## src/rtl/calc_pkg.sv

```systemverilog
// Shared constants for the calculator: command codes, ULA and register control
// codes, and the sequencer state encoding.
package calc_pkg;

    localparam logic [3:0] CMD_CLR   = 4'd0;
    localparam logic [3:0] CMD_CLRLD = 4'd1;
    localparam logic [3:0] CMD_LOADX = 4'd2;
    localparam logic [3:0] CMD_ADD   = 4'd3;
    localparam logic [3:0] CMD_SUB   = 4'd4;
    localparam logic [3:0] CMD_MULT  = 4'd5;
    localparam logic [3:0] CMD_DIV   = 4'd6;
    localparam logic [3:0] CMD_MIN   = 4'd7;
    localparam logic [3:0] CMD_MAX   = 4'd8;
    localparam logic [3:0] CMD_DISP  = 4'd9;

    localparam logic [2:0] ULA_ADD   = 3'd0;
    localparam logic [2:0] ULA_SUB   = 3'd1;
    localparam logic [2:0] ULA_MENOR = 3'd2;
    localparam logic [2:0] ULA_MAIOR = 3'd3;

    localparam logic [2:0] REG_HOLD  = 3'd0;
    localparam logic [2:0] REG_RESET = 3'd1;
    localparam logic [2:0] REG_LOAD  = 3'd2;
    localparam logic [2:0] REG_SHL   = 3'd3;
    localparam logic [2:0] REG_SHR   = 3'd4;

    typedef enum logic [2:0] {
        S_IDLE,
        S_EXEC,
        S_SHIFT,
        S_ABORT,
        S_ERR
    } seq_state_t;

endpackage

```

## src/rtl/calc_cmd_decode.sv

```systemverilog
// Combinational command lookup: single-cycle micro-op, legality and whether the
// command is a multi-step shift candidate.
module calc_cmd_decode
    import calc_pkg::*;
(
    input  logic [3:0] cmd,
    output logic [2:0] ula,
    output logic [2:0] x,
    output logic [2:0] y,
    output logic [2:0] z,
    output logic       legal,
    output logic       is_shift
);

    always_comb begin
        ula      = ULA_ADD;
        x        = REG_HOLD;
        y        = REG_HOLD;
        z        = REG_HOLD;
        legal    = 1'b1;
        is_shift = 1'b0;
        case (cmd)
            CMD_CLR: begin
                x = REG_RESET;
                y = REG_RESET;
                z = REG_RESET;
            end
            CMD_CLRLD: begin
                x = REG_LOAD;
                y = REG_RESET;
                z = REG_RESET;
            end
            CMD_LOADX: x = REG_LOAD;
            CMD_ADD, CMD_SUB, CMD_MIN, CMD_MAX: begin
                ula = (cmd == CMD_SUB) ? ULA_SUB :
                      (cmd == CMD_MIN) ? ULA_MENOR :
                      (cmd == CMD_MAX) ? ULA_MAIOR : ULA_ADD;
                x = REG_LOAD;
                y = REG_LOAD;
            end
            CMD_DISP: z = REG_LOAD;
            // Zero-shift form; the sequencer overrides this when shamt > 0
            CMD_MULT, CMD_DIV: begin
                x        = REG_LOAD;
                is_shift = 1'b1;
            end
            default: legal = 1'b0;
        endcase
    end

endmodule

```

## src/rtl/calc_sequencer.sv

```systemverilog
// Multi-cycle command sequencer: accepts commands over valid/ready and issues
// registered ULA/X/Y/Z micro-ops, with shift-based MULT/DIV, error and abort.
module calc_sequencer
    import calc_pkg::*;
#(
    parameter  int MAX_SHIFT = 8,
    localparam int SHAMT_W   = $clog2(MAX_SHIFT + 1)
) (
    input  logic               clk,
    input  logic               rst_n,
    input  logic               cmdValidSequencer,
    input  logic [3:0]         cmdSequencer,
    input  logic [SHAMT_W-1:0] shamtSequencer,
    input  logic               abortSequencer,
    output logic               cmdReadySequencer,
    output logic [2:0]         tULASequencer,
    output logic [2:0]         tXSequencer,
    output logic [2:0]         tYSequencer,
    output logic [2:0]         tZSequencer,
    output logic               busySequencer,
    output logic               doneSequencer,
    output logic               errSequencer
);

    seq_state_t         state, next_state;
    logic [SHAMT_W-1:0] count, next_count, shamt_eff;
    logic [3:0]         cmd_q;
    logic [2:0]         next_ula, next_x, next_y, next_z;
    logic               next_done, next_err, accept;
    logic [2:0]         dec_ula, dec_x, dec_y, dec_z;
    logic               dec_legal, dec_is_shift;

    function automatic logic [SHAMT_W-1:0] clamp_shamt(input logic [SHAMT_W-1:0] s);
        return (s > SHAMT_W'(MAX_SHIFT)) ? SHAMT_W'(MAX_SHIFT) : s;
    endfunction

    calc_cmd_decode u_decode (
        .cmd      (cmdSequencer),
        .ula      (dec_ula),
        .x        (dec_x),
        .y        (dec_y),
        .z        (dec_z),
        .legal    (dec_legal),
        .is_shift (dec_is_shift)
    );

    assign cmdReadySequencer = (state == S_IDLE) && !abortSequencer;
    assign accept            = cmdValidSequencer && cmdReadySequencer;
    assign shamt_eff         = clamp_shamt(shamtSequencer);
    assign busySequencer     = (state != S_IDLE);

    // Outputs are computed for the state being entered, so they register
    // alongside it and appear in the cycle after the deciding edge.
    always_comb begin
        next_state = S_IDLE;
        next_count = '0;
        next_ula   = ULA_ADD;
        next_x     = REG_HOLD;
        next_y     = REG_HOLD;
        next_z     = REG_HOLD;
        next_done  = 1'b0;
        next_err   = 1'b0;
        if (abortSequencer) begin
            next_state = S_ABORT;
            next_x     = REG_RESET;
            next_y     = REG_RESET;
            next_z     = REG_RESET;
        end else begin
            case (state)
                S_IDLE: begin
                    if (accept) begin
                        if (!dec_legal) begin
                            next_state = S_ERR;
                            next_err   = 1'b1;
                        end else if (dec_is_shift && (shamt_eff != '0)) begin
                            next_state = S_SHIFT;
                            next_count = shamt_eff;
                            next_x     = REG_LOAD;
                            next_y     = (cmdSequencer == CMD_MULT) ? REG_SHL : REG_SHR;
                            next_done  = (shamt_eff == SHAMT_W'(1));
                        end else begin
                            next_state = S_EXEC;
                            next_ula   = dec_ula;
                            next_x     = dec_x;
                            next_y     = dec_y;
                            next_z     = dec_z;
                            next_done  = 1'b1;
                        end
                    end
                end
                S_SHIFT: begin
                    if (count > SHAMT_W'(1)) begin
                        next_state = S_SHIFT;
                        next_count = count - SHAMT_W'(1);
                        next_y     = (cmd_q == CMD_MULT) ? REG_SHL : REG_SHR;
                        next_done  = (count == SHAMT_W'(2));
                    end
                end
                default: next_state = S_IDLE;
            endcase
        end
    end

    always_ff @(posedge clk or negedge rst_n) begin
        if (!rst_n) begin
            state         <= S_IDLE;
            count         <= '0;
            tULASequencer <= ULA_ADD;
            tXSequencer   <= REG_HOLD;
            tYSequencer   <= REG_HOLD;
            tZSequencer   <= REG_HOLD;
            doneSequencer <= 1'b0;
            errSequencer  <= 1'b0;
        end else begin
            state         <= next_state;
            count         <= next_count;
            tULASequencer <= next_ula;
            tXSequencer   <= next_x;
            tYSequencer   <= next_y;
            tZSequencer   <= next_z;
            doneSequencer <= next_done;
            errSequencer  <= next_err;
        end
    end

    always_ff @(posedge clk) begin
        if (accept)
            cmd_q <= cmdSequencer;
    end

endmodule

```

## config.mk

```make
export PLATFORM = ihp-sg13g2
export DESIGN_NAME = calc_sequencer
export DESIGN_NICKNAME = d
export VERILOG_FILES = /design/src/rtl/calc_pkg.sv /design/src/rtl/calc_cmd_decode.sv /design/src/rtl/calc_sequencer.sv
export SDC_FILE = /design/constraint.sdc
export NUM_CORES = 1
export LEC_CHECK = 0
export BUFFER_PORTS_ARGS = -buffer_cell sg13g2_buf_2
export CAP_MARGIN = 30
export CORE_ASPECT_RATIO = 0.9
export CORE_MARGIN = 18
export CORE_UTILIZATION = 43
export CTS_CLUSTER_SIZE = 6
export DETAILED_ROUTE_END_ITERATION = 8
export HOLD_SLACK_MARGIN = 0.03
export PLACE_DENSITY = 0.66
export SETUP_SLACK_MARGIN = 0.5
export SYNTH_ARGS = -nofsm -noshare
export SYNTH_HDL_FRONTEND = slang
export SYNTH_SLANG_ARGS = --single-unit
```

## constraint.sdc

```tcl
create_clock -name clk -period 1.8 [get_ports clk]
set_input_delay 0.18 -clock clk [delete_from_list [all_inputs] [get_ports clk]]
set_output_delay 0.18 -clock clk [all_outputs]
set_load 0.01 [all_outputs]
```

-- Yosys cells after proc, flatten, opt, wreduce, memory -nomap -nowiden
Index checks and enable logic that the tools add are counted.
- add/sub/neg operators: 1
- $mul: 0
- div/mod/pow operators: 0
- order comparisons: 2
- equality and inequality tests: 13
- shift operators: 0
- mux-type cells: 55
- bitwise operators: 0
- reduce and logical (&&, ||, !) cells: 13
- operators by type and width (cell ; count):
    $mux W3 ; 28
    $mux W4 ; 6
    $eq A4 B3 Y1 const B ; 5
    $eq A4 B2 Y1 const B ; 3
    $pmux W2 S2 ; 3
    $pmux W3 S2 ; 2
    $mux W1 ; 11
    $reduce_or A10 Y1 ; 1
    $eq A4 B1 Y1 const B ; 2
    $eq A4 B4 Y1 const B ; 2
    $pmux W4 S2 ; 1
    $reduce_or A8 Y1 ; 1
    $mux W2 ; 3
    $gt A4 B1 Y1 const B ; 1
    $gt A4 B4 Y1 const B ; 1
    $logic_not A4 Y1 ; 1
    $reduce_bool A4 Y1 ; 1
    $reduce_or A2 Y1 ; 2
    $reduce_or A4 Y1 ; 1
    $sub A4 B1 Y4 const B ; 1
    $eq A3 B2 Y1 const B ; 1
    $logic_and A1 B1 Y1 ; 3
    $logic_not A3 Y1 ; 1
    $reduce_bool A3 Y1 ; 1
    2 further kinds ; 2
- register bits after elaboration: 25
- bits in latches: 0
- RAM bits: 0
- memory bits (read-only): 0
- input port bits: 12
- output and inout bits: 16
- logic and storage cells: 93
- memories: 0

-- Logic depth before layout (Yosys ltp)
Gate-level depths: netlist (run 1).
- depth after elaboration: 10
- mapped depth: 5
- mapped depth without buffers: 4

-- Hierarchy
A second synthesis (run 1) with hierarchy kept.
- cells, all modules: 120
- area, all modules: 2197.1 µm²
- by module, submodules not included (module ; instances ; cells each ; area an instance (µm²) ; sequential area each (µm²)):
    calc_sequencer ; 1 ; 96 ; 1939.4 ; 1175.7
    calc_cmd_decode ; 1 ; 24 ; 257.6 ; 0.0

-- Least setup slack after synthesis (run 1)
No wires, ideal clock.
- path kind: register to register
- start: register errSequencer (netlist name)
- end: register count[0]
- setup time: 0.117 ns
- data arrival time: 0.789 ns
- required time: 1.683 ns
- path slack: 0.895 ns
- cell stages (with the launch flop): 6
- path buffers: 1
- period minus slack after synthesis: 0.905 ns
- cell sequence: dfrbpq_1 nor3_2 and3_1 buf_8 and3_1 a21o_1
- RTL lines (element ; RTL line ; text):
    to (signal assigned) ; calc_sequencer.sv:116 ; count <= next_count;
    to (decl) ; calc_sequencer.sv:26 ; logic [SHAMT_W-1:0] count, next_count, shamt_eff;

-- Worst setup path in the final report (run 1)
- start: register state[1]
- end: register count[0]
- cells in the longest elaborated chain, start to end: 6
- elaborated cells on any way between the ends: 7
- those cells by class: eq/ne (1); mux (3); reduce/logical (3)
- RTL lines (element ; RTL line ; text):
    from (decl) ; calc_sequencer.sv:25 ; seq_state_t state, next_state;
    from (signal assigned) ; calc_sequencer.sv:115 ; state <= next_state;
    $logic_not A3 Y1 ; calc_sequencer.sv:47, calc_sequencer.sv:69 ;
    $logic_and A1 B1 Y1 ; calc_sequencer.sv:47 ; assign cmdReadySequencer = (state == S_IDLE) && !abortSequencer;
    $logic_and A1 B1 Y1 ; calc_sequencer.sv:48 ; assign accept = cmdValidSequencer && cmdReadySequencer;
    $mux W4 ; calc_sequencer.sv:71 ; if (accept) begin
    $pmux W4 S2 * ; calc_sequencer.sv:69 ; case (state)
    $mux W4 * ; calc_sequencer.sv:63 ; if (abortSequencer) begin
    via next_count[0] ; calc_sequencer.sv:26 ;
Mark *: on every way through the listed nets, which the timed path passes. The rest lies on a longest branch.
A chain may end at the register's enable or synchronous reset.

==> results of run 1 <==
-- worst max-delay path, cell delays in order (launching register included) --
cell and delay [ns]:
dfrbpq_1 0.22, nor3_2 0.15, and3_1 0.19, buf_1 0.18, and3_1 0.17, a21o_1 0.11
-- routing by layer --
metal / wire, µm / track usage [%] / vias up
Metal5: 0 / 0 / -
Metal1: - / - / 455
Metal2: 1780 / 13.7 / 360
Metal3: 1390 / 7.39 / 13
Metal4: 86 / 0 / 0
-- cell usage after synthesis --
cell type / number
nand2b_1: 4
tielo: 1
or2_1: 2
a21o_1: 4
mux2_2: 3
and3_1: 3
nand3_1: 5
xnor2_1: 2
and4_1: 1
inv_2: 1
nor4_1: 3
a21oi_1: 7
inv_1: 3
nor3_2: 2
buf_2: 4
a22oi_1: 1
buf_1: 3
tiehi: 1
buf_4: 1
nand4_1: 4
nand3b_1: 1
o21ai_1: 8
nor3_1: 4
or3_1: 3
buf_8: 1
nand2b_2: 1
nand2_1: 6
dfrbpq_1: 21
xor2_1: 1
nor2_1: 8
-- metrics by stage --
step / util [%] / instances / setup slack [ns]
6_report: 52.4 / 143 / 0.665
2_1_floorplan: - / 114 / 0.895
4_1_cts: 52.4 / 143 / 0.660
3_3_place_gp: 50.3 / 135 / 0.718
5_1_grt: 52.4 / 143 / 0.521
3_5_place_dp: 50.3 / 135 / 0.683
-- registers in the layout, summed over array words and instances (netlist names) --
signal	flops
cmd_q	4
doneSequencer	1
tULASequencer	2
errSequencer	1
tZSequencer	2
state	2
tXSequencer	2
tYSequencer	3
count	4
-- worst max path at each step --
| stage | from | depth (start not counted) | end | slack (ns) |
|---|---|---|---|---|
| floorplan | errSequencer | 5 | count[0] | 0.89 |
| finish | state[1] | 5 | count[0] | 0.66 |
| detailed placement | state[1] | 5 | count[1] | 0.68 |
| CTS | state[1] | 5 | tYSequencer[2] | 0.66 |
| global route | state[1] | 5 | tYSequencer[2] | 0.52 |
| global placement | state[1] | 5 | count[2] | 0.72 |
-- layout make-up --
class / count / share of cell area, %
multi-input combinational: 73 / 34.5
sequential: 21 / 46.4
timing repair buffer: 30 / 11.8
clock inverter: 3 / 0.736
clock buffer: 5 / 3.27
tie: 7 / 2.29
inverter: 4 / 1.06
-- power breakdown --
part	internal [mW]	total [mW]	switching (mW)
sequential	0.660	0.668	0.00837
combinational	0.0339	0.0746	0.0406
clock	0.107	0.208	0.101
-- kinds of logic after synthesis --
family,Yosys count,share of synthesized area [%]
flops,21,53.3
compound gates,20,10.3
mux,3,3.10
simple gates,47,24.1
xor+xnor,3,2.26
other cells,2,0.753
buf+inv,13,6.21
-- cell usage in the layout (no fill, tap or decap), drive strengths merged, types with 4 or more instances in the layout --
| cell type | netlist | final |
|---|---|---|
| tiehi | 1 | 4 |
| nand3 | 5 | 5 |
| a21oi | 7 | 7 |
| nor2 | 8 | 8 |
| buf | 9 | 35 |
| inv | 4 | 7 |
| nand2b | 5 | 5 |
| dfrbpq | 21 | 21 |
| nor3 | 6 | 6 |
| o21ai | 8 | 8 |
| a21o | 4 | 4 |
| nand2 | 6 | 6 |
| nand4 | 4 | 4 |
==> impl_metrics.csv, run 1 <==
group,metric,value,unit
timing,holdWs,0.148,ns
setup_path,crit_fanout,7,
detailed_routing,wire_per_inst,22.8,µm
min_path,hp-start,"cmdSequencer[1]",
die,start_util,45.5,%
timing,rsz0062_at_grt,"false",
outcome,status,"finished, final reports clean",
setup_path,rrSetupSlack,0.66,ns
clock_network,clockRootBuffer,"buf_4",
grt,grt_overflow,0,
setup_path,r2r_start,"state[1]",
detailed_routing,dr.pass1.iters,4,
min_path,holdPathStages,2,
clock_network,hold_buffers,0,
job,max_cap_viol_count,0,
clock_network,numCtsBuffers,5,
placed_design,hpwl,2640,µm
power,power.density,428,mW/mm²
grt,grt_pass1_wl,5570,µm
clock_network,cts.path.max_buffers,2,
yosys,yosysWarnings,1,
timing,relSlewSlack,88.1,%
finish,area_growth,15.1,%
power,p_total,0.950,mW
placed_design,gp_congestion,0.468,
timing,drv_fanout,0,
finish,final_cell_area,0.00222,mm²
detailed_routing,viasPerCell,5.79,
yosys,synth_cell_types,30,
setup_path,worstPathRequired,1.87,ns
placed_design,io_buffers,24,
finish,n_antenna_cell,0,
timing,setup_tns,0,ns
timing,fmax,881,MHz
die,io_pins,28,
finish,multi_input_area,766,µm²
die,core-area,0.00424,mm²
setup_path,arrival,1.21,ns
timing,fin_crit,1.14,ns
clock_network,cts-htree-levels,2,
die,fp.dieH,99.5,µm
die,rows,16,
clock_network,clk_latency,0.19,ns
timing,tightest_slew,0.298,ns
clock_network,clock_sinks,21,
clock_network,postCtsSetupRepairBufs,0,
yosys,synthesis.area,0.00193,mm²
detailed_routing,num_vias,828,
yosys,synth_seq_cells,21,
grt,grt_use_total,5.06,%
detailed_routing,drc,0,
finish,nets,154,
clock_network,cts.clk_slew.worst_paths,0.04,ns
setup_path,path_class,"flip-flop to flip-flop",
clock_network,cts.repair.resized,0,
yosys,syn_avg_cell_area,17.7,µm²
yosys,synth_top_area_cell,"dfrbpq_1",
grt,antenna_found_initial,0,
power,p_leak,134,nW
yosys,synth_area_leaders,"dfrbpq_1 53%, o21ai_1 3.8%, a21oi_1 3.3%",
grt,grt_max_degree,9,
power,ir_worst_vdd,0.00279,V
min_path,min_to,"tULASequencer[0]",
finish,drive_gt1_share,25.2,%
die,die_w,107,µm
setup_path,rr_endpoint,"count[0]",
setup_path,reg2reg_depth,5,
timing,finClkSkew,0.00313,ns
timing,period_share,63.1,%
finish,n_fill_cell,254,
grt,grt_pass1_vias,915,
timing,finalSetupViolCount,0,
placed_design,dpl_cell_area,0.00213,mm²
yosys,synth.yosys.seq_area_share,53.3,%
detailed_routing,drtIter0Drc,42,
detailed_routing,antenna_left,0,
timing,slew_viol_final,0,
die,die_area,0.0106,mm²
detailed_routing,wl,3250,µm
yosys,synth_top_area_share,53.3,%
yosys,synthCells,109,
min_path,hp-class,"primary input to flip-flop",
clock_network,cts_tree,"built",
setup_path,cp-end-kind,"flip-flop",
finish,regArea,0.00103,mm²
die,tap_cells,0,
setup_path,start_kind,"flip-flop",
timing,hold_viol_final,0,
Note: power is estimated with default switching activity, not from simulation.
==> inputs of run 2 (changes only) <==
==> constraint.sdc (replaced) <==
create_clock -name clk -period 1.08 [get_ports clk]
set_input_delay 0.108 -clock clk [delete_from_list [all_inputs] [get_ports clk]]
set_output_delay 0.108 -clock clk [all_outputs]
set_load 0.01 [all_outputs]
==> run 2 against run 1 <==
Against the previous run: largest cell class unchanged; hold slack worse by 0.047 ns; largest power group unchanged; sequential power up 68%; die area unchanged; critical path type unchanged.
==> impl_metrics.csv, run 2 (synthesis gave the netlist of run 1 again) <==
group,metric,value,unit
setup_path,cp_slowest_cell,"dfrbpq_2",
timing,fin_crit,0.907,ns
setup_path,cp_num_buf_inv,0,
detailed_routing,wl,3670,µm
power,p_leak,128,nW
setup_path,slowest_delay,0.20,ns
clock_network,cts_tree,"built",
finish,layout_commonest_cell,"buf_2",
grt,grt_max_degree,9,
placed_design,dp_cells,139,
outcome,status,"finished, final reports clean",
power,ir_worst_vdd,0.00602,V
finish,area_growth,23.6,%
timing,finClkSkew,0.00403,ns
detailed_routing,antenna_left,0,
setup_path,crit_fanout,5,
detailed_routing,dr.pass1.iters,4,
timing,fmax,1100,MHz
detailed_routing,wire_per_inst,24.0,µm
finish,instances_no_fill,153,
die,rows,16,
min_path,hp-class,"primary input to flip-flop",
die,die_area,0.0106,mm²
finish,final_cell_mix,"24 x buf_2, 18 x dfrbpq_1, 12 x buf_1",
setup_path,arrival,0.96,ns
grt,grt_pass1_vias,911,
finish,drive_gt1_share,33.3,%
timing,finalSetupViolCount,0,
grt,grt_pass1_wl,5910,µm
setup_path,worstPathRequired,1.13,ns
detailed_routing,viasPerCell,5.88,
detailed_routing,drc,0,
die,tap_cells,0,
die,core-area,0.00424,mm²
clock_network,cts.clk_slew.worst_paths,0.04,ns
job,max_cap_viol_count,0,
grt,antenna_found_initial,0,
clock_network,cts.path.max_buffers,2,
detailed_routing,num_vias,900,
die,start_util,45.5,%
placed_design,gp_congestion,0.473,
placed_design,io_buffers,24,
clock_network,cts-htree-levels,2,
timing,slew_viol_final,0,
setup_path,start_kind,"flip-flop",
setup_path,path_class,"flip-flop to flip-flop",
clock_network,clk_latency,0.19,ns
finish,nets,164,
timing,drv_fanout,0,
die,io_pins,28,
clock_network,clockRootBuffer,"buf_4",
clock_network,numCtsBuffers,5,
grt,grt_overflow,0,
setup_path,cp-end-kind,"flip-flop",
placed_design,hpwl,2800,µm
detailed_routing,drtIter0Drc,97,
finish,n_antenna_cell,0,
power,p_total,1.61,mW
finish,n_fill_cell,234,
timing,rsz0062_at_grt,"true",
clock_network,clock_sinks,21,
setup_path,critPathTopFamily,"simple AND/OR/NAND/NOR gates",
timing,setup_tns,0,ns
die,fp.dieH,99.5,µm
timing,relSlewSlack,86.2,%
setup_path,path_cells,"nor3_2 -> and3_2 -> nand3b_1 -> o21ai_1",
timing,hold_viol_final,0,
die,die_w,107,µm
grt,grt_use_total,5.31,%
finish,largestRegisters,"cmd_q: 4 flops, count: 4 flops, tYSequencer: 3 flops",
power,power.density,677,mW/mm²
timing,period_share,84.0,%
timing,tightest_slew,0.346,ns
==> run 2: power breakdown <==
group          switching, mW  total (mW)  internal [mW]
clock                  0.182       0.361          0.179
combinational         0.0744       0.138         0.0639
sequential            0.0145        1.12           1.10
total                  0.271        1.61           1.34
==> run 2: timing repair <==
action                     4_1_cts  5_1_grt
pin swaps                        5        2
setup buffers                    5        1
setup endpoints to repair       24       31
cloned                           0        0
resized for setup                8        5
hold buffers                     0        0
==> run 2: path summary, 6_finish.rpt <==
path	depth (start not counted)	slack (ns)	from	end
min in group asynchronous	1	0.12	rst_n	tXSequencer[1]
max in group asynchronous	2	0.68	rst_n	errSequencer
min reg2reg	2	0.30	cmd_q[3]	cmd_q[3]
max	4	0.17	errSequencer	tYSequencer[2]
min	2	0.10	abortSequencer	doneSequencer
max reg2reg	4	0.17	errSequencer	tYSequencer[2]
==> run 2: metal layers <==
layer,GRT usage (%),vias up,routed length [µm]
Metal2,14.2,417,2070
Metal3,7.81,8,1580
Metal1,-,475,-
Metal5,0,-,0
Metal4,0,0,23
==> run 2: through the flow <==
| step | hold slack (ns) | cell area, µm² | setup slack (ns) | util (%) |
|---|---|---|---|---|
| 2_1_floorplan | 0.161 | 1990 | 0.194 | - |
| 3_3_place_gp | 0.285 | 2180 | 0.134 | 51.5 |
| 3_5_place_dp | 0.290 | 2180 | 0.112 | 51.5 |
| 4_1_cts | 0.101 | 2350 | 0.182 | 55.5 |
| 5_1_grt | 0.0932 | 2380 | 0.129 | 56.3 |
| 6_report | 0.102 | 2380 | 0.173 | 56.3 |
==> run 2: cell type report <==
cell class / instances / area (µm²) / area share [%]
clock buffers: 5 / 72.6 / 3.04
clock inverters: 3 / 16.3 / 0.685
inverters: 4 / 25.4 / 1.07
multi-input cells: 73 / 804 / 33.7
flip-flops and latches: 21 / 1030 / 43.4
tie cells: 7 / 50.8 / 2.13
repair buffers: 40 / 381 / 16.0
==> inputs of run 3 (changes only) <==
--- a/config.mk
+++ b/config.mk
@@ -13,7 +13,7 @@
 export CTS_CLUSTER_SIZE = 6
 export DETAILED_ROUTE_END_ITERATION = 8
 export HOLD_SLACK_MARGIN = 0.03
-export PLACE_DENSITY = 0.66
+export PLACE_DENSITY = 0.69
 export SETUP_SLACK_MARGIN = 0.5
 export SYNTH_ARGS = -nofsm -noshare
 export SYNTH_HDL_FRONTEND = slang
==> constraint.sdc (replaced) <==
create_clock -name clk -period 0.8 [get_ports clk]
set_input_delay 0.08 -clock clk [delete_from_list [all_inputs] [get_ports clk]]
set_output_delay 0.08 -clock clk [all_outputs]
set_load 0.01 [all_outputs]
==> run 3 against run 2 <==
Against the previous run: the run now ends with negative setup slack unresolved; global-route usage up 0.16 points; wire length rose by 6.0%; combinational power grew 51%; flip-flop and latch count unchanged.
==> impl_metrics.csv, run 3 (synthesis gave the netlist of run 1 again) <==
group,metric,value,unit
detailed_routing,wl,3890,µm
detailed_routing,antenna_left,0,
outcome,violations,"negative setup slack",
power,internal_power,1.83,mW
timing,hold_viol_final,0,
power,p_sw_share,17.0,%
clock_network,clk_latency,0.19,ns
power,ir_worst_vdd,0.00378,V
placed_design,gp_congestion,0.474,
die,rows,16,
detailed_routing,viasPerCell,5.79,
timing,holdWs,0.0907,ns
timing,setup_tns,-2.39,ns
timing,relSlewSlack,92.2,%
power,p_total,2.20,mW
grt,grt_pass1_wl,6110,µm
clock_network,cts_tree,"built",
setup_path,cp_slowest_cell,"dfrbpq_2",
setup_path,reg2reg_depth,5,
timing,drv_fanout,0,
setup_path,rr_endpoint,"tYSequencer[2]",
finish,fin_util,59.8,%
timing,finalSetupViolCount,22,
setup_path,path_cells,"nor3_2 -> and3_2 -> buf_8 -> nand3b_1 -> o21ai_1",
detailed_routing,route.metal3.wl,1520,µm
detailed_routing,drtIter0Drc,75,
finish,area_growth,31.4,%
setup_path,cp_num_buf_inv,1,
die,fp.dieH,99.5,µm
job,max_cap_viol_count,0,
timing,finClkSkew,0.00645,ns
clock_network,cts.path.max_buffers,2,
detailed_routing,num_vias,1002,
detailed_routing,drc,0,
outcome,status,"complete, but fails checks",
die,tap_cells,0,
timing,slew_viol_final,0,
clock_network,numCtsBuffers,5,
die,io_pins,28,
detailed_routing,dr.pass1.iters,4,
setup_path,slowest_delay,0.19,ns
setup_path,r2r_start,"errSequencer",
clock_network,cts.clk_slew.worst_paths,0.05,ns
min_path,hp-class,"primary input to flip-flop",
clock_network,clock_sinks,21,
clock_network,cts-htree-levels,2,
grt,grt_overflow,0,
grt,grt_pass1_vias,1000,
grt,antenna_found_initial,0,
die,start_util,45.5,%
detailed_routing,wire_per_inst,22.5,µm
finish,drive_gt1_share,30.6,%
finish,final_cell_mix,"29 x buf_2, 27 x buf_1, 18 x dfrbpq_1",
setup_path,path_class,"flip-flop to flip-flop",
finish,instances_no_fill,173,
setup_path,cp-end-kind,"flip-flop",
finish,nets,184,
timing,rsz0062_at_grt,"true",
timing,fmax,1020,MHz
finish,layout_commonest_cell,"buf_2",
power,power_frac_seq,68.4,%
placed_design,dp_slack,-0.127,ns
finish,final_cell_area,0.00253,mm²
min_path,holdPathStages,2,
die,core-area,0.00424,mm²
finish,n_antenna_cell,0,
timing,period_share,122,%
placed_design,dp_cells,157,
power,switchingPower,0.376,mW
power,combPwrFrac,9.5,%
placed_design,io_buffers,24,
detailed_routing,routedLengthmetal2,2150,µm
setup_path,critPathTopFamily,"simple AND/OR/NAND/NOR gates",
timing,tightest_slew,0.196,ns
detailed_routing,wl_metal4,230,µm
power,pwr-share-clk,22.2,%
clock_network,clockRootBuffer,"buf_4",
timing,fin_crit,0.976,ns
grt,grt_max_degree,9,
setup_path,worstPathRequired,0.84,ns
setup_path,rrSetupSlack,-0.18,ns
min_path,min_to,"count[0]",
timing,finalWorstSetupSlack,-0.176,ns
power,p_leak,125,nW
setup_path,arrival,1.02,ns
grt,grt_use_total,5.47,%
die,die_area,0.0106,mm²
finish,largestRegisters,"cmd_q: 4 flops, count: 4 flops, tYSequencer: 3 flops",
setup_path,crit_fanout,3,
min_path,hp-start,"shamtSequencer[0]",
setup_path,start_kind,"flip-flop",
power,power.density,870,mW/mm²
placed_design,dpl_cell_area,0.00233,mm²
placed_design,hpwl,2980,µm
die,die_w,107,µm
## run 3: worst max path at each step
stage	start	endpoint	slack, ns	depth (start not counted)
6_report	errSequencer	tYSequencer[2]	-0.18	5
5_1_grt	state[1]	tYSequencer[2]	-0.27	5
4_1_cts	state[0]	tYSequencer[2]	-0.14	5
3_5_place_dp	state[0]	count[1]	-0.13	5
3_3_place_gp	state[1]	tYSequencer[2]	-0.1	5
2_1_floorplan	state[1]	count[0]	-0.09	5
## run 3: metal layers
layer   global-route usage, %  up-vias  share of wire (%)
Metal5                      0        -                  0
Metal4                      0        0                5.9
Metal3                   7.67       37                 39
Metal2                   15.2      450                 55
Metal1                      -      515                  -
## run 3: what timing repair did
action | CTS | global route
setup endpoints to repair | 42 | 34
gates resized for setup | 4 | 7
hold buffers | 0 | 0
pin swaps | 6 | 5
setup buffers | 5 | 3
## run 3: worst reg2reg max path, delay by kind of cell, from the launching register on
family                 cells  stage delay [ns]
DFF                        1             0.19
AOI/OAI and AO/OA          1             0.14
and+or+nand+nor            3             0.42
buffers and inverters      1             0.08
## run 3: final cells by class
type	instances	area (µm²)
Clock buffer	5	72.6
Clock inverter	3	16.3
Fill cell	211	1700
Inverter	4	23.6
Multi-Input combinational cell	73	793
Sequential cell	21	1030
Tie cell	7	50.8
Timing Repair Buffer	60	544
## run 3: power by group through the flow
stage          logic (mW)  registers (mW)  clock network (mW)
2_1_floorplan       0.111            1.52                   0
3_3_place_gp        0.185            1.52                   0
3_5_place_dp        0.193            1.52                   0
4_1_cts             0.200            1.51               0.497
5_1_grt             0.231            1.51               0.541
6_report            0.208            1.51               0.489
